`src/rtl/fetch_pc_gen_pkg.sv`:
```
// Shared types and constants for the instruction-fetch PC generator.
// Redirect sources are ranked oldest-first: execute (jalr, branch) beats decode (jal).
package fetch_pc_gen_pkg;

  localparam logic [31:0] DEFAULT_RESET_PC = 32'h0000_0000;
  localparam logic [31:0] INST_BYTES       = 32'd4;

  typedef enum logic [1:0] {
    IDLE,
    BUSY,
    DROP
  } state_e;

  // Higher encoding value means higher redirect priority.
  typedef enum logic [1:0] {
    SEL_NONE = 2'd0,
    SEL_JAL  = 2'd1,
    SEL_BR   = 2'd2,
    SEL_JALR = 2'd3
  } redir_sel_e;

  function automatic redir_sel_e redir_select(input logic jalr,
                                              input logic br_taken,
                                              input logic jal);
    redir_sel_e sel;
    sel = SEL_NONE;
    if (jalr)          sel = SEL_JALR;
    else if (br_taken) sel = SEL_BR;
    else if (jal)      sel = SEL_JAL;
    return sel;
  endfunction

endpackage

```
`src/rtl/fetch_pc_gen_if.sv`:
```
// Instruction-memory request/response bus plus the fetch-to-decode handshake.
// master = fetch_pc_gen; slave = memory and decode side.
interface fetch_pc_gen_if;

  logic        imem_req;
  logic [31:0] imem_addr;
  logic        imem_ack;
  logic [31:0] imem_rdata;

  logic        if_valid;
  logic        if_ready;
  logic [31:0] if_pc;
  logic [31:0] if_inst;

  modport master (
    output imem_req, imem_addr, if_valid, if_pc, if_inst,
    input  imem_ack, imem_rdata, if_ready
  );

  modport slave (
    input  imem_req, imem_addr, if_valid, if_pc, if_inst,
    output imem_ack, imem_rdata, if_ready
  );

endinterface

```
`src/rtl/fetch_buf.sv`:
```
// One-entry valid/ready holding register between fetch and decode.
// Flush wins over load so a redirect never lets a wrong-path instruction through.
module fetch_buf (
  input  logic        clk,
  input  logic        rst,
  input  logic        load,
  input  logic        flush,
  input  logic [31:0] load_pc,
  input  logic [31:0] load_inst,
  input  logic        ready,
  output logic        valid,
  output logic [31:0] pc,
  output logic [31:0] inst
);

  // NOTE: non-blocking assignments keep every register reading pre-edge values, so block order never matters.
  always_ff @(posedge clk) begin
    if (rst) begin
      valid <= 1'b0;
      // NOTE: the payload registers are reset as well so decode sees zeros, not X, straight out of reset.
      pc    <= 32'h0;
      inst  <= 32'h0;
    end else if (flush) begin
      valid <= 1'b0;
    end else if (load) begin
      valid <= 1'b1;
      pc    <= load_pc;
      inst  <= load_inst;
    end else if (valid && ready) begin
      valid <= 1'b0;
    end
  end

endmodule

```
`src/rtl/fetch_pc_gen.sv`:
```
// Fetch PC generator: owns the fetch PC, keeps one imem request outstanding,
// applies jalr/branch/jal redirects and discards the wrong-path response.
module fetch_pc_gen
  import fetch_pc_gen_pkg::*;
#(
  parameter logic [31:0] RESET_PC = DEFAULT_RESET_PC
) (
  input  logic           clk,
  input  logic           rst,
  input  logic           jal,
  input  logic [31:0]    jpc,
  input  logic           jalr,
  input  logic [31:0]    jrpc,
  input  logic           br_taken,
  input  logic [31:0]    bpc,
  fetch_pc_gen_if.master bus,
  output logic           misalign
);

  state_e      state;
  logic [31:0] pc;
  logic [31:0] req_addr;

  redir_sel_e  sel;
  logic        redirect;
  logic [31:0] raw_target;
  logic [31:0] target;
  logic [31:0] pc_seq;
  logic        buf_load;

  // NOTE: every always_comb output gets a default first so no path leaves it unassigned (no latch).
  always_comb begin
    sel        = redir_select(jalr, br_taken, jal);
    redirect   = (sel != SEL_NONE);
    raw_target = jpc;
    case (sel)
      SEL_JALR: raw_target = jrpc;
      SEL_BR:   raw_target = bpc;
      default:  raw_target = jpc;
    endcase
    target = {raw_target[31:2], 2'b00};
  end

  assign pc_seq = pc + INST_BYTES;

  // imem_addr only muxes registers; imem_req looks at if_ready and redirect but never at imem_ack.
  always_comb begin
    bus.imem_req  = 1'b0;
    bus.imem_addr = pc;
    case (state)
      IDLE: bus.imem_req = !rst && !redirect && (!bus.if_valid || bus.if_ready);
      BUSY, DROP: begin
        bus.imem_req  = !rst;
        bus.imem_addr = req_addr;
      end
      default: bus.imem_req = 1'b0;
    endcase
  end

  // A response is kept only for a right-path request; DROP data is always thrown away.
  assign buf_load = bus.imem_ack && !redirect &&
                    (((state == IDLE) && bus.imem_req) || (state == BUSY));

  fetch_buf u_fetch_buf (
    .clk       (clk),
    .rst       (rst),
    .load      (buf_load),
    .flush     (redirect),
    .load_pc   (bus.imem_addr),
    .load_inst (bus.imem_rdata),
    .ready     (bus.if_ready),
    .valid     (bus.if_valid),
    .pc        (bus.if_pc),
    .inst      (bus.if_inst)
  );

  always_ff @(posedge clk) begin
    if (rst) begin
      state    <= IDLE;
      pc       <= RESET_PC;
      req_addr <= RESET_PC;
      misalign <= 1'b0;
    end else begin
      misalign <= redirect && (raw_target[1:0] != 2'b00);
      case (state)
        IDLE: begin
          if (redirect) begin
            pc <= target;
          end else if (bus.imem_req) begin
            req_addr <= pc;
            if (bus.imem_ack) pc    <= pc_seq;
            else              state <= BUSY;
          end
        end
        BUSY: begin
          if (bus.imem_ack) begin
            pc    <= redirect ? target : pc_seq;
            state <= IDLE;
          end else if (redirect) begin
            pc    <= target;
            state <= DROP;
          end
        end
        DROP: begin
          // pc already points at the redirect target; only the stale response remains.
          if (redirect)     pc    <= target;
          if (bus.imem_ack) state <= IDLE;
        end
        default: state <= IDLE;
      endcase
    end
  end

  a_addr_stable: assert property (@(posedge clk) disable iff (rst)
    (bus.imem_req && !bus.imem_ack) |=> (bus.imem_req && $stable(bus.imem_addr)));

  a_no_overwrite: assert property (@(posedge clk) disable iff (rst)
    buf_load |-> (!bus.if_valid || bus.if_ready));

endmodule

```
`src/flat_wrapper.sv`:
```
// flat-port wrapper written by rule: the top's interface ports become plain ports
module fetch_pc_gen_flat import fetch_pc_gen_pkg::*;
#(
  parameter logic [31:0] RESET_PC = DEFAULT_RESET_PC
)
  (clk, rst, jal, jpc, jalr, jrpc, br_taken, bpc, misalign, bus_imem_req, bus_imem_addr, bus_if_valid, bus_if_pc, bus_if_inst, bus_imem_ack, bus_imem_rdata, bus_if_ready);
  fetch_pc_gen_if bus_i ();
  input  logic clk;
  input  logic rst;
  input  logic jal;
  input  logic [31:0] jpc;
  input  logic jalr;
  input  logic [31:0] jrpc;
  input  logic br_taken;
  input  logic [31:0] bpc;
  output logic misalign;
  output wire logic [$bits(bus_i.imem_req)-1:0] bus_imem_req;
  output wire logic [$bits(bus_i.imem_addr)-1:0] bus_imem_addr;
  output wire logic [$bits(bus_i.if_valid)-1:0] bus_if_valid;
  output wire logic [$bits(bus_i.if_pc)-1:0] bus_if_pc;
  output wire logic [$bits(bus_i.if_inst)-1:0] bus_if_inst;
  input wire logic [$bits(bus_i.imem_ack)-1:0] bus_imem_ack;
  input wire logic [$bits(bus_i.imem_rdata)-1:0] bus_imem_rdata;
  input wire logic [$bits(bus_i.if_ready)-1:0] bus_if_ready;
  assign bus_imem_req = bus_i.imem_req;
  assign bus_imem_addr = bus_i.imem_addr;
  assign bus_if_valid = bus_i.if_valid;
  assign bus_if_pc = bus_i.if_pc;
  assign bus_if_inst = bus_i.if_inst;
  assign bus_i.imem_ack = bus_imem_ack;
  assign bus_i.imem_rdata = bus_imem_rdata;
  assign bus_i.if_ready = bus_if_ready;
  fetch_pc_gen #(.RESET_PC(RESET_PC)) u_core (.clk(clk), .rst(rst), .jal(jal), .jpc(jpc), .jalr(jalr), .jrpc(jrpc), .br_taken(br_taken), .bpc(bpc), .bus(bus_i), .misalign(misalign));
endmodule
```
`config.mk`:
```
export PLATFORM = asap7
export DESIGN_NAME = fetch_pc_gen_flat
export DESIGN_NICKNAME = d
export VERILOG_FILES = /design/src/rtl/fetch_pc_gen_pkg.sv /design/src/rtl/fetch_pc_gen_if.sv /design/src/rtl/fetch_buf.sv /design/src/rtl/fetch_pc_gen.sv /design/src/flat_wrapper.sv
export SDC_FILE = /design/constraint.sdc
export NUM_CORES = 1
export LEC_CHECK = 0
export ABC_AREA = 1
export BUFFER_PORTS_ARGS = -buffer_cell BUFx2_ASAP7_75t_R
export CAP_MARGIN = 20
export CORE_MARGIN = 1
export CORE_UTILIZATION = 48
export CORNER = TC
export DETAILED_ROUTE_END_ITERATION = 8
export HOLD_SLACK_MARGIN = 10.0
export PLACE_DENSITY = 0.75
export SETUP_SLACK_MARGIN = 5.0
export SKIP_LAST_GASP = 1
export SYNTH_ARGS = -nofsm -noshare
export SYNTH_HDL_FRONTEND = slang
export SYNTH_SLANG_ARGS = --single-unit
```
`constraint.sdc`:
```
# times in ps, capacitances in fF
create_clock -name clk -period 300 [get_ports clk]
set_input_delay 30 -clock clk [delete_from_list [all_inputs] [get_ports clk]]
set_output_delay 30 -clock clk [all_outputs]
set_load 0.5 [all_outputs]
```
`asap7_excerpts/config.mk`:
```
# Excerpt of asap7/config.mk
# A value set with ?= is a default, which the design's own settings replace.
export DONT_USE_CELLS          = *x1p*_ASAP7* *xp*_ASAP7*
export DONT_USE_CELLS          += SDF* ICG*
export PLACE_DENSITY ?= 0.60
export MIN_ROUTING_LAYER       ?= M2
export MIN_CLK_ROUTING_LAYER   ?= M4
export MAX_ROUTING_LAYER       ?= M7
```
`asap7_excerpts/tech.lef`:
```
# Excerpt of asap7/lef/asap7_tech_1x_201209.lef
LAYER M2
  TYPE ROUTING ;
  DIRECTION HORIZONTAL ;
  WIDTH 0.018 ;
  PITCH 0.045 0.036 ;
END M2
LAYER M3
  TYPE ROUTING ;
  DIRECTION VERTICAL ;
  PITCH 0.036 ;
  WIDTH 0.018 ;
END M3
LAYER M4
  TYPE ROUTING ;
  DIRECTION HORIZONTAL ;
  PITCH 0.048 ;
  WIDTH 0.024 ;
END M4
LAYER M5
  TYPE ROUTING ;
  DIRECTION VERTICAL ;
  PITCH 0.048 ;
  WIDTH 0.024 ;
END M5
LAYER M6
  TYPE ROUTING ;
  DIRECTION HORIZONTAL ;
  PITCH 0.064 ;
  WIDTH 0.032 ;
END M6
LAYER M7
  TYPE ROUTING ;
  DIRECTION VERTICAL ;
  PITCH 0.064 ;
  WIDTH 0.032 ;
  TYPE ROUTING ;
  DIRECTION VERTICAL ;
END M7
# Excerpt of asap7/lef/asap7sc7p5t_28_R_1x_220121a.lef
SITE asap7sc7p5t
  CLASS CORE ;
  SIZE 0.054 BY 0.270 ;
END asap7sc7p5t
```
`asap7_excerpts/setRC.tcl`:
```
# Excerpt of asap7/setRC.tcl
# Resistance in kohm and capacitance in fF, per um of wire. Final timing uses extracted values instead.
set_layer_rc -layer M2 -resistance 4.62311E-02 -capacitance 1.84542E-01
set_layer_rc -layer M3 -resistance 3.63251E-02 -capacitance 1.53955E-01
set_layer_rc -layer M4 -resistance 2.03083E-02 -capacitance 1.89434E-01
set_layer_rc -layer M5 -resistance 1.93005E-02 -capacitance 1.71593E-01
set_layer_rc -layer M6 -resistance 1.18619E-02 -capacitance 1.76146E-01
set_layer_rc -layer M7 -resistance 1.25311E-02 -capacitance 1.47030E-01
set_wire_rc -signal -resistance 3.23151E-02 -capacitance 1.73323E-01
set_wire_rc -clock -resistance 5.13971E-02 -capacitance 1.44549E-01
```
`asap7_excerpts/cells.lib`:
```
/* Excerpt of the cell library that the flow read, with its values unchanged. It holds, for a
   selection of cell families, the type with the most instances after synthesis of the first run. It
   also covers part of the worst setup path after layout of the first run. Some of that path's arcs
   have their delay table, in full. Further tables are examples, with their first few index points
   only. All files have the units and conditions of the first. Other cells, attributes and tables
   are omitted. */
/* asap7/lib/NLDM/asap7sc7p5t_INVBUF_RVT_TT_nldm_220122.lib.gz */
library (asap7sc7p5t_INVBUF_RVT_TT_nldm_211120) {
  delay_model : table_lookup;
  capacitive_load_unit (1,ff);
  leakage_power_unit : "1pW";
  time_unit : "1ps";
  voltage_unit : "1V";
  input_threshold_pct_fall : 50;
  input_threshold_pct_rise : 50;
  nom_temperature : 25;
  nom_voltage : 0.7;
  output_threshold_pct_fall : 50;
  output_threshold_pct_rise : 50;
  slew_lower_threshold_pct_fall : 10;
  slew_lower_threshold_pct_rise : 10;
  slew_upper_threshold_pct_fall : 90;
  slew_upper_threshold_pct_rise : 90;
  operating_conditions (PVT_0P7V_25C) {
    process : 1;
    temperature : 25;
    voltage : 0.7;
  }
  lu_table_template (delay_template_7x7_x1) {
    variable_1 : input_net_transition;
    variable_2 : total_output_net_capacitance;
  }
  cell (BUFx6f_ASAP7_75t_R) {
    area : 0.1458;
    pin (Y) {
      direction : output;
      function : "A";
      timing () {
        related_pin : "A";
        timing_sense : positive_unate;
        timing_type : combinational;
        cell_rise (delay_template_7x7_x1) {
          index_1 ("5, 10, 20, 40, 80, 160, 320");
          index_2 ("2.88, 5.76, 11.52, 23.04, 46.08, 92.16, 184.32");
          values ( \
            "14.6889, 17.1104, 21.3629, 29.3102, 44.8283, 75.684, 137.297", \
            "16.4199, 18.8364, 23.095, 31.0416, 46.5694, 77.4367, 139.047", \
            "19.7255, 22.1322, 26.3731, 34.3126, 49.7557, 80.5637, 142.182", \
            "24.7103, 27.1907, 31.4782, 39.4574, 54.9336, 85.8037, 147.427", \
            "31.5073, 34.1041, 38.4662, 46.4557, 61.9693, 92.7839, 154.335", \
            "40.4254, 43.3018, 47.886, 55.9021, 71.342, 102.21, 164.215", \
            "51.7087, 55.0676, 60.1395, 68.4044, 83.7605, 114.497, 176.085" \
          );
        }
      }
    }
    pin (A) {
      direction : input;
      capacitance : 1.20287;
    }
  }
  cell (INVx1_ASAP7_75t_R) {
    area : 0.04374;
    leakage_power () {
      value : 51.1588;
    }
    pin (Y) {
      direction : output;
      function : "!A";
    }
    pin (A) {
      direction : input;
      capacitance : 0.619928;
    }
  }
}
/* asap7/lib/NLDM/asap7sc7p5t_SEQ_RVT_TT_nldm_220123.lib */
library (asap7sc7p5t_SEQ_RVT_TT_nldm_220123) {
  power_lut_template (passive_power_template_7x1) {
    variable_1 : input_transition_time;
  }
  cell (DFFHQNx1_ASAP7_75t_R) {
    area : 0.2916;
    leakage_power () {
      value : 229.737;
    }
    pin (QN) {
      direction : output;
      function : "IQN";
    }
    pin (CLK) {
      direction : input;
      capacitance : 0.474736;
      internal_power () {
        when : "(!D * !QN)";
        fall_power (passive_power_template_7x1) {
          index_1 ("5, 10, 20");
          values ( \
            "0.573837, 0.570405, 0.564506" \
          );
        }
      }
    }
    pin (D) {
      direction : input;
      capacitance : 0.558822;
    }
    ff (IQN,IQNN) {
      clocked_on : "CLK";
      next_state : "!D";
    }
  }
}
/* asap7/lib/NLDM/asap7sc7p5t_SIMPLE_RVT_TT_nldm_211120.lib.gz */
library (asap7sc7p5t_SIMPLE_RVT_TT_nldm_211120) {
  lu_table_template (delay_template_7x7_x1) {
    variable_1 : input_net_transition;
    variable_2 : total_output_net_capacitance;
  }
  power_lut_template (power_template_7x7_x1) {
    variable_1 : input_transition_time;
    variable_2 : total_output_net_capacitance;
  }
  cell (NOR2x1_ASAP7_75t_R) {
    area : 0.08748;
    leakage_power () {
      value : 82.0628;
    }
    pin (Y) {
      direction : output;
      function : "(!A * !B)";
      timing () {
        related_pin : "B";
        timing_sense : negative_unate;
        timing_type : combinational;
        cell_rise (delay_template_7x7_x1) {
          index_1 ("5, 10, 20, 40, 80, 160, 320");
          index_2 ("0.72, 1.44, 2.88, 5.76, 11.52, 23.04, 46.08");
          values ( \
            "8.21993, 11.1629, 16.8677, 28.0452, 50.4656, 95.2178, 184.709", \
            "9.71345, 12.7294, 18.3724, 29.6078, 52.0548, 96.8005, 186.4", \
            "12.2779, 15.8252, 21.623, 32.8967, 55.2697, 99.886, 189.438", \
            "15.6756, 20.4139, 27.8606, 39.4473, 61.8779, 106.531, 195.971", \
            "19.9003, 26.358, 36.3008, 51.8688, 75.5422, 120.47, 208.914", \
            "25.2662, 33.8815, 47.4124, 68.0857, 99.8104, 147.629, 237.408", \
            "31.9081, 43.0836, 61.2083, 89.1961, 132.093, 195.567, 292.277" \
          );
        }
      }
      internal_power () {
        related_pin : "B";
        rise_power (power_template_7x7_x1) {
          index_1 ("5, 10, 20");
          index_2 ("0.72, 1.44, 2.88");
          values ( \
            "0.228081, 0.232551, 0.235763", \
            "0.22085, 0.227728, 0.229636", \
            "0.215885, 0.21955, 0.223622" \
          );
        }
      }
    }
    pin (A) {
      direction : input;
      capacitance : 1.00136;
    }
    pin (B) {
      direction : input;
      capacitance : 1.01718;
    }
  }
}
```
## After elaboration in Yosys (flattened, before gate mapping)

Index checks and enable logic that the tools add are counted.

- Register bits: 132
- Input port bits: 135
- Output and inout port bits: 99
- Word-level logic and storage cells: 65

- $add $sub $neg: 1
- Eq/ne operators: 11
- Muxes and demuxes: 22
- Bitwise operators: 1
- Reduce and logical (&&, ||, !) cells: 23

Operators by type and width:

| kind | count |
|---|---|
| two-way mux 32 bit | 7 |
| one-hot mux 32 bit (3 select lines) | 1 |
| one-hot mux 32 bit (2 select lines) | 1 |
| adder 32 x 3 -> 32 bit (second input constant) | 1 |
| two-way mux 2 bit | 8 |
| logical AND 1 bit | 7 |
| equality test 2 bit (second input constant) | 3 |
| inequality test 2 bit (second input constant) | 3 |
| inequality test 3 x 2 -> 1 bit (second input constant) | 2 |
| one-hot mux 2 bit (3 select lines) | 1 |
| AND reduction 3 bit | 2 |
| nonzero test 2 bit | 3 |
| AND reduction 5 bit | 1 |
| OR reduction 2 bit | 2 |
| logical NOT 1 bit | 3 |
| two-way mux 1 bit | 3 |
| inequality test 3 x 1 -> 1 bit (second input constant) | 1 |
| nonzero test 3 bit | 1 |
| equality test 2 x 1 -> 1 bit (second input constant) | 1 |
| logical NOT 2 bit | 1 |
| logical OR 1 bit | 2 |
| inequality test 2 x 1 -> 1 bit (second input constant) | 1 |
| one-hot mux 1 bit (2 select lines) | 1 |
| AND reduction 2 bit | 1 |
| inverter 1 bit | 1 |

## Depth between registers and ports, before layout

Gate-level depths: netlist of the first run.

- Depth after elaboration: 12
- Gate-level depth with buffers: 11
- Gate-level depth less buffers: 10

## By module

A second synthesis of the first run with hierarchy kept.

- Cell total of the unflattened synthesis: 1,038
- Area total of the unflattened synthesis: 130.768 µm²

By module, submodules not included:

| module | times used | cells each | area an instance (µm²) | sequential area each (µm²) |
|---|---|---|---|---|
| fetch_pc_gen | 1 | 675 | 77.857 | 19.537 |
| fetch_buf | 1 | 363 | 52.911 | 18.954 |

## Worst setup path before layout of the first run

No wires, ideal clock.

- Path kind: register to register
- From: reg u_core.pc[2]
- To: reg u_core.pc[16]
- Library setup time: 21.1 ps
- Arrival time: 285.0 ps
- Data required time: 278.9 ps
- Setup slack: -6.1 ps
- Stages on the path, launching flop included: 9
- Buffers on the path: 0
- Period minus slack after synthesis: 306.1 ps
- Path through: DFFHQNx1 NOR2x2 NAND2x1 NOR2x2 NAND2x1 NOR2x1 NAND3x1 OAI21x1 NOR3x1

- Word-level cells in the longest chain between the ends: 5
- Elaborated cells on any way between the ends: 7
- Those cells by class: add/sub (1); mux (6)

RTL lines:

| item | line | RTL |
|---|---|---|
| start: declaration | fetch_pc_gen.sv:21 | `logic [31:0] pc;` |
| start signal: assignment | fetch_pc_gen.sv:88 | `pc <= target;` |
| start signal: assignment | fetch_pc_gen.sv:91 | `if (bus.imem_ack) pc <= pc_seq;` |
| start signal: assignment | fetch_pc_gen.sv:97 | `pc <= redirect ? target : pc_seq;` |
| adder 32 x 3 -> 32 bit * | fetch_pc_gen.sv:44 | `assign pc_seq = pc + INST_BYTES;` |
| two-way mux 32 bit | fetch_pc_gen.sv:91 |  |
| two-way mux 32 bit | fetch_pc_gen.sv:89 | `end else if (bus.imem_req) begin` |
| two-way mux 32 bit | fetch_pc_gen.sv:87 | `if (redirect) begin` |
| one-hot mux 32 bit (3 select lines) * | fetch_pc_gen.sv:85 | `case (state)` |

Mark *: on every way between the ends. The rest lies on a longest branch, timed or not. The select of a mux whose other input is x is not followed.
A chain may end at the register's enable or synchronous reset.

## Final worst setup path of the first run

- From: reg u_core.state[1]
- To: out bus_imem_addr[2]

- Word-level cells in the longest chain between the ends: 3
- Elaborated cells on any way between the ends: 4
- Those cells by class: eq/ne (2); mux (1); reduce/logical (1)

RTL lines:

| item | line | RTL |
|---|---|---|
| start: declaration | fetch_pc_gen.sv:20 | `state_e state;` |
| start signal: assignment | fetch_pc_gen.sv:79 | `state <= IDLE;` |
| start signal: assignment | fetch_pc_gen.sv:92 | `else state <= BUSY;` |
| start signal: assignment | fetch_pc_gen.sv:98 | `state <= IDLE;` |
| equality test 2 bit / equality test 2 x 1 -> 1 bit (equally long branches) | fetch_pc_gen.sv:50 | `case (state)` |
| OR reduction 2 bit * | fetch_pc_gen.sv:50 |  |
| two-way mux 32 bit * | fetch_pc_gen.sv:50 |  |
| end: declaration | flat_wrapper.sv:18 | `output wire logic [$bits(bus_i.imem_addr)-1:0] bus_imem_addr;` |

Mark *: on every way between the ends. The rest lies on a longest branch, timed or not.

## Cells and area after synthesis of the first run, for the excerpt's cell types

Instances and area:

| cell type | count | area (µm²) |
|---|---|---|
| INVx1 | 146 | 6.386 |
| NOR2x1 | 137 | 11.985 |
| DFFHQNx1 | 132 | 38.491 |
| BUFx6f | 2 | 0.292 |
| other types (34) | 628 | 64.094 |
| all cells | 1,045 | 121.247 |

## Slew, load and delay along the final worst setup path of the first run

With extracted wires. A load is pins plus wire; the timer also models wire resistance, so a delay can differ from the table's value at that load.

- Path kind: register to output
- Launch clock arrival: 85.0 ps

Arc by arc:

| cell type | pins | transitions | wire delay to the input (ps) | input slew (ps) | load capacitance (fF) | cell delay (ps) | arrival at the output (ps) |
|---|---|---|---|---|---|---|---|
| DFFHQNx1 | CLK -> QN | rise -> fall | 0.0 | 16.3 | 2.31 | 59.3 | 144.3 |
| XOR2x2 | B -> Y | fall -> rise | 0.3 | 31.8 | 2.62 | 44.1 | 188.8 |
| BUFx6f | A -> Y | rise -> rise | 0.6 | 18.4 | 8.52 | 23.2 | 212.6 |
| INVx8 | A -> Y | rise -> fall | 0.9 | 17.8 | 11.09 | 11.7 | 225.2 |
| BUFx12f | A -> Y | fall -> fall | 0.8 | 15.5 | 10.31 | 21.0 | 247.0 |
| NOR2x1 | B -> Y | fall -> rise | 2.3 | 14.6 | 0.71 | 10.9 | 260.1 |
| AO21x1 | B -> Y | rise -> rise | 0.1 | 14.0 | 1.90 | 21.5 | 281.7 |
| BUFx3 | A -> Y | rise -> rise | 0.2 | 21.8 | 0.89 | 20.0 | 301.9 |

- Arrival time: 302.0 ps
- Data required time: 270.0 ps
- Setup slack: -32.0 ps

==> impl_metrics.ini, run 1 <==
[yosys]
synth_area_um2 = 121
syn_inst = 1045
ys_seq_elements = 132
synth_warnings = 1
synth_nets = 1180
avgSynthCellArea_um2 = 0.116
synth-seq-area-share = 0.317
synth.distinct_cells = 38

[worst_setup_path]
crit_path_max_fanout = 5
path_class = reg2out
critPathSlowestCell = DFFHQNx1
startpoint = u_core.state[1]$_SDFFE_PP0P_
slowest_delay_ps = 59
worstPathCellList = XOR2x2 > BUFx6f > INVx8 > BUFx12f > NOR2x1 > AO21x1 > BUFx3
critPathBufInv = 4
r2r_start = u_core.state[1]$_SDFFE_PP0P_
startpoint_type = flip-flop
arrival_ps = 302
crit_path_end_kind = output pin
crit_family = buffers and inverters
worstPathRequired_ps = 270

[sta]
relSlewSlack = 0.426
hold_viol = 0
rsz0062_at_grt = yes
setup_violations = 110
fin_ws_ps = -32.0
report.final.slew_viol_count = 0
period_minus_slack_ps = 332
skew_ps = 6.58
hold_ws_ps = 12.9
period_share = 1.11
worstMarginPinSlew_ps = 184
maxClockFrequency_ghz = 3.01

[grt]
use_m2 = 0.283
grt_pass1_vias = 9943
grt_pass1_wl_um = 4960
grt_start_max_net_pins = 82
grt_usage = 0.118
use_m4 = 0.0421
grtUsagem3 = 0.226
grt-ovfl-total = 0
grt.busiest_layer = M2

[status]
run_status = finished with violations
violations = negative setup slack

[cells_and_area]
regArea_um2 = 38.5
most-common-layout-cells = BUFx2 (347), INVx1 (141), DFFHQNx1 (132)
diodes = 0
fillers = 1175
final_nets = 1630
final_area_um2 = 174
syn_to_final_growth_pct = 43.3
mostFrequentLayoutCell = BUFx2
multi_input_area_um2 = 74.4
layout-drive-gt1-share = 0.464

[clock_tree]
clk_pin_slew_ps = 18
htreeDepth = 4
clock_sinks = 132
insertion_delay_ps = 86
cts_buffer_depth = 2
cts_tree = built
cts_buffers = 17
cts_root_buf = BUFx4

[pwr]
power_density_nw_per_um2 = 8420
p_leak_nw = 177
ir_worst_vdd_v = 0.00433

[min_path]
worst_hold_path_type = in2reg
min_from = bus_imem_rdata[17]

[place]
pre_cts_slack_ps = -0.131
port_buffers = 233
gp_congestion = 0.589
dpl-instance-area_um2 = 143
place.detailed.hpwl_um = 2240

[floorplanning]
start_util = 0.489
io_pins = 234
row_count = 58
die_h_um = 17.9
core_um2 = 248
die_width_um = 17.9
design.die.area_um2 = 320

[drt]
wl_m3_um = 1580
drt_iter0_drc = 153
ant_nets = 0
num_vias = 10800
via_per_inst = 6.65
m4_length_um = 398
drcViolationCount = 0
drt_wl_total_um = 3310
routedLengthm2_um = 1250
wl_per_cell_um = 2.04
firstDrtPassIters = 6

[run]
cap_viol_max_count = 0
stage by stage:
step,cells,power (W),utilization,TNS (ps)
detailed placement,1391,0.000818,0.578,-0.131
global route,1624,0.00150,0.701,-2448
floorplan,1045,0.000739,-,0
CTS,1583,0.00144,0.665,-1000
finish,1624,0.00146,0.701,-1486
global placement,1391,0.000816,0.578,0
worst paths after layout:
check | cells after the start | slack, ps | end
setup / recovery | 7 | -32 | bus_imem_addr[2]
hold / removal | 6 | 13 | u_core.u_fetch_buf.inst[17]$_SDFFE_PP0P_
setup reg to reg | 11 | -17 | u_core.pc[20]$_SDFFE_PP0P_
hold reg to reg | 1 | 53 | u_core.req_addr[17]$_SDFFE_PP0P_
cell families (layout without fill, tap and decap cells):
| group | after synthesis | count (layout) | synth area share |
|---|---|---|---|
| compound gates | 344 | 344 | 0.309 |
| xor+xnor | 4 | 4 | 0.00529 |
| buf+inv | 217 | 678 | 0.0982 |
| flops | 132 | 132 | 0.317 |
| simple gates | 348 | 350 | 0.270 |
report_power, final:
group          internal (W)  switching [W]
Sequential         0.000543      0.0000179
Clock              0.000332       0.000267
Combinational      0.000153       0.000151
Total               0.00103       0.000436
cells in the mapped netlist, drive strengths merged:
master	instances	area (µm²)
AND2	16	1.46
AND3	43	3.76
AND4	4	0.408
AND5	1	0.117
AO21	87	7.61
AO22	8	1.05
AO221	1	0.146
AO32	4	0.467
AOI21	106	12.4
AOI211	5	0.875
AOI22	11	1.60
AOI221	1	0.204
BUF	67	5.26
DFFHQN	132	38.5
INV	150	6.65
NAND2	117	10.4
NAND3	12	1.92
NOR2	141	12.6
NOR3	8	1.55
OA21	72	7.35
OA211	3	0.350
OA22	1	0.146
OAI21	43	5.02
OAI22	2	0.292
OR2	1	0.0875
OR3	4	0.350
OR4	1	0.102
XNOR2	1	0.160
XOR2	3	0.481
metal layers:
| layer | share of wire | vias to the layer above |
|---|---|---|
| M7 | 0 | - |
| M6 | 0 | 0 |
| M5 | 0.024 | 0 |
| M4 | 0.12 | 109 |
| M3 | 0.48 | 732 |
| M2 | 0.38 | 5663 |
| M1 | - | 4294 |
sequential cells by signal, indices dropped and copies added (netlist names):
| register | count |
|---|---|
| u_core.u_fetch_buf.valid | 1 |
| u_core.state | 2 |
| u_core.pc | 32 |
| u_core.req_addr | 32 |
| u_core.u_fetch_buf.inst | 32 |
| u_core.u_fetch_buf.pc | 32 |
| u_core.misalign | 1 |
worst register-to-register path, stage by stage, from the launching register on:
cell	delay, ps
DFFHQNx1	59
BUFx3	28
BUFx6f	18
AND2x4	22
INVx4	10
NOR3x2	17
OAI21x1	21
AOI21x1	32
INVx2	34
BUFx6f	29
OAI21x1	13
AOI21x1	18
area by class of cell:
class	instances	area share
repair inverters	1	0.000587
flip-flops and latches	132	0.222
inverters	150	0.0398
clock buffers	19	0.0244
repair buffers	495	0.248
clock inverters	13	0.0174
well taps	116	0.0195
multi-input cells	698	0.429
timing repair:
action,4_1_cts,5_1_grt
hold buffers,132,3
pin swaps,4,92
gates cloned,10,9
endpoints found under the setup margin,46,127
endpoints found under the hold margin,60,3
gates resized for setup,72,104
setup buffers,19,31
No activity file was read; power rests on OpenSTA's default activity.
==> run 2: changes to the inputs <==
ABC_AREA = 0   (was 1)
PLACE_DENSITY = 0.76   (was 0.75)
==> impl_metrics.ini, run 2 <==
[status]
run_status = finished with violations
violations = negative setup slack

[run]
cap_viol_max_count = 0

[worst_setup_path]
rr_worst_depth = 5
critPathBufInv = 3
r2r_slack_ps = 5
critPathSlowestCell = DFFHQNx2
path_class = reg2out
arrival_ps = 305
startpoint_type = flip-flop
crit_family = buffers and inverters
r2r_start = u_core.pc[10]$_SDFFE_PP0P_
worstPathRequired_ps = 270
crit_path_max_fanout = 32
crit_path_end_kind = output pin
worstPathCellList = BUFx3 > XOR2x2 > BUFx12f > NAND2x1 > OA21x2 > BUFx2
worstReg2RegEnd = u_core.pc[31]$_SDFFE_PP0P_
slowest_delay_ps = 62

[cells_and_area]
final_cells = 1330
layout-drive-gt1-share = 0.533
diodes = 0
postLayoutCoreUtil = 0.637
mostFrequentLayoutCell = BUFx2
most-common-layout-cells = BUFx2 (299), INVx1 (138), DFFHQNx1 (130)
syn_to_final_growth_pct = 30.6
final_nets = 1342

[drt]
drt_wl_total_um = 2660
drcViolationCount = 0
ant_nets = 0
routedLengthm2_um = 978
firstDrtPassIters = 4
drt_iter0_drc = 201
via_per_inst = 7.00
m4_length_um = 359
wl_m3_um = 1200
num_vias = 9312
wl_per_cell_um = 2.00

[clock_tree]
htreeDepth = 4
cts_buffer_depth = 2
cts_buffers = 17
clk_pin_slew_ps = 16
clock_sinks = 132
insertion_delay_ps = 84
cts_tree = built
cts_root_buf = BUFx4

[yosys]
synth_nets = 1033
synth_common_cells = INVx1 (139), DFFHQNx1 (132), OA211x2 (126), NAND2x1 (125), BUFx2 (65)
synth_top_area_cell = DFFHQNx1
yosysTopAreaCellShare = 0.355
ys_seq_elements = 132
postSynth.asyncResetShare = 0
synth-seq-area-share = 0.355
syn_inst = 898
avgSynthCellArea_um2 = 0.121
synth_warnings = 1
ys_top_cells_by_area = DFFHQNx1 (36%), OA211x2 (14%), NAND2x1 (10%)
synth_area_um2 = 108
ys.flop_type = DFFHQNx1
synth.distinct_cells = 40
yosysMostFrequentCell = INVx1

[floorplanning]
die_width_um = 17.0
io_pins = 234
row_count = 55
core_um2 = 222
design.die.area_um2 = 290
die_h_um = 17.0
start_util = 0.488

[pwr]
p_leak_nw = 140
finalPower_w = 0.00147
power_density_nw_per_um2 = 10400
ir_worst_vdd_v = 0.00451

[sta]
skew_ps = 5.60
relSlewSlack = 0.673
report.final.slew_viol_count = 0
hold_viol = 0
period_share = 1.12
setup-tns-final_ps = -1032
fin_ws_ps = -35.5
worstMarginPinSlew_ps = 105
rsz0062_at_grt = yes
maxClockFrequency_ghz = 2.98
period_minus_slack_ps = 335
setup_violations = 33

[min_path]
hold_path_end = u_core.pc[7]$_SDFFE_PP0P_
whs_path_depth = 5
min_from = jrpc[7]
worst_hold_path_type = in2reg

[grt]
grt-ovfl-total = 0
grt_usage = 0.111
grt_pass1_vias = 8689
grt_pass1_wl_um = 4160
grt_start_max_net_pins = 52

[place]
port_buffers = 233
placed_cells = 1230
place.detailed.hpwl_um = 2000
gp_congestion = 0.615
## run 2: report_power, final
| part | switching (W) | total (W) | leakage, nW | internal, W |
|---|---|---|---|---|
| Clock | 0.000235 | 0.000669 | 10.0 | 0.000434 |
| Combinational | 0.000106 | 0.000238 | 101 | 0.000132 |
| Sequential | 0.0000151 | 0.000566 | 29.4 | 0.000550 |
| Total | 0.000356 | 0.00147 | 140 | 0.00112 |
## run 2: area by class of cell
| class | instances | area (µm²) |
|---|---|---|
| tap | 110 | 3.21 |
| timing repair buffer | 360 | 28.5 |
| fill | 1189 | 80.6 |
| sequential | 132 | 38.5 |
| inverter | 139 | 6.09 |
| multi-input combinational | 557 | 58.5 |
| clock inverter | 8 | 0.787 |
| clock buffer | 24 | 5.88 |
## run 2: logic make-up after synthesis
kind of cell	share of synthesized area
simple gates	0.242
compound gates	0.297
buf+inv	0.105
flops	0.355
xor+xnor	0.00148
## run 2: worst max-delay path by stage
| stage | start | to | slack [ps] | cells after the start |
|---|---|---|---|---|
| 6_report | u_core.state[0]$_SDFFE_PP0P_ | bus_imem_addr[11] | -35 | 6 |
| 5_1_grt | u_core.state[0]$_SDFFE_PP0P_ | bus_imem_addr[26] | -48 | 6 |
| 4_1_cts | u_core.state[0]$_SDFFE_PP0P_ | bus_imem_addr[26] | -35 | 6 |
| 3_5_place_dp | u_core.pc[14]$_SDFFE_PP0P_ | u_core.pc[31]$_SDFFE_PP0P_ | 11 | 5 |
| 3_3_place_gp | u_core.pc[18]$_SDFFE_PP0P_ | u_core.pc[31]$_SDFFE_PP0P_ | 13 | 5 |
| 2_1_floorplan | u_core.pc[4]$_SDFFE_PP0P_ | u_core.pc[27]$_SDFFE_PP0P_ | -11 | 7 |
## run 2: repair_timing
action,CTS,global route
hold buffers,64,2
setup buffers,1,1
endpoints found under the setup margin,33,52
gates resized for setup,8,10
cloned,0,0
endpoints found under the hold margin,56,2
pin swaps,0,5
## run 2: worst register-to-register path: stages (launching register included)
cell	delay (ps)
DFFHQNx1	53
OR5x2	67
OR3x2	51
OR4x2	48
AO33x2	38
AO221x1	31
## run 2: per-stage QoR
stage          hold slack, ps  area, µm²  setup slack (ps)
2_1_floorplan            44.6        108             -10.7
3_3_place_gp             54.1        129              13.5
3_5_place_dp             53.7        129              10.9
4_1_cts                  11.3        141             -35.3
5_1_grt                  10.0        141             -48.3
6_report                 12.8        141             -35.5
## run 2: layer usage
metal / vias up / part of all wire / GRT usage
M1: 3710 / - / -
M2: 4762 / 0.37 / 0.257
M3: 688 / 0.45 / 0.210
M4: 152 / 0.13 / 0.0485
M5: 0 / 0.045 / 0.0282
M6: 0 / 0 / 0
M7: - / 0 / 0
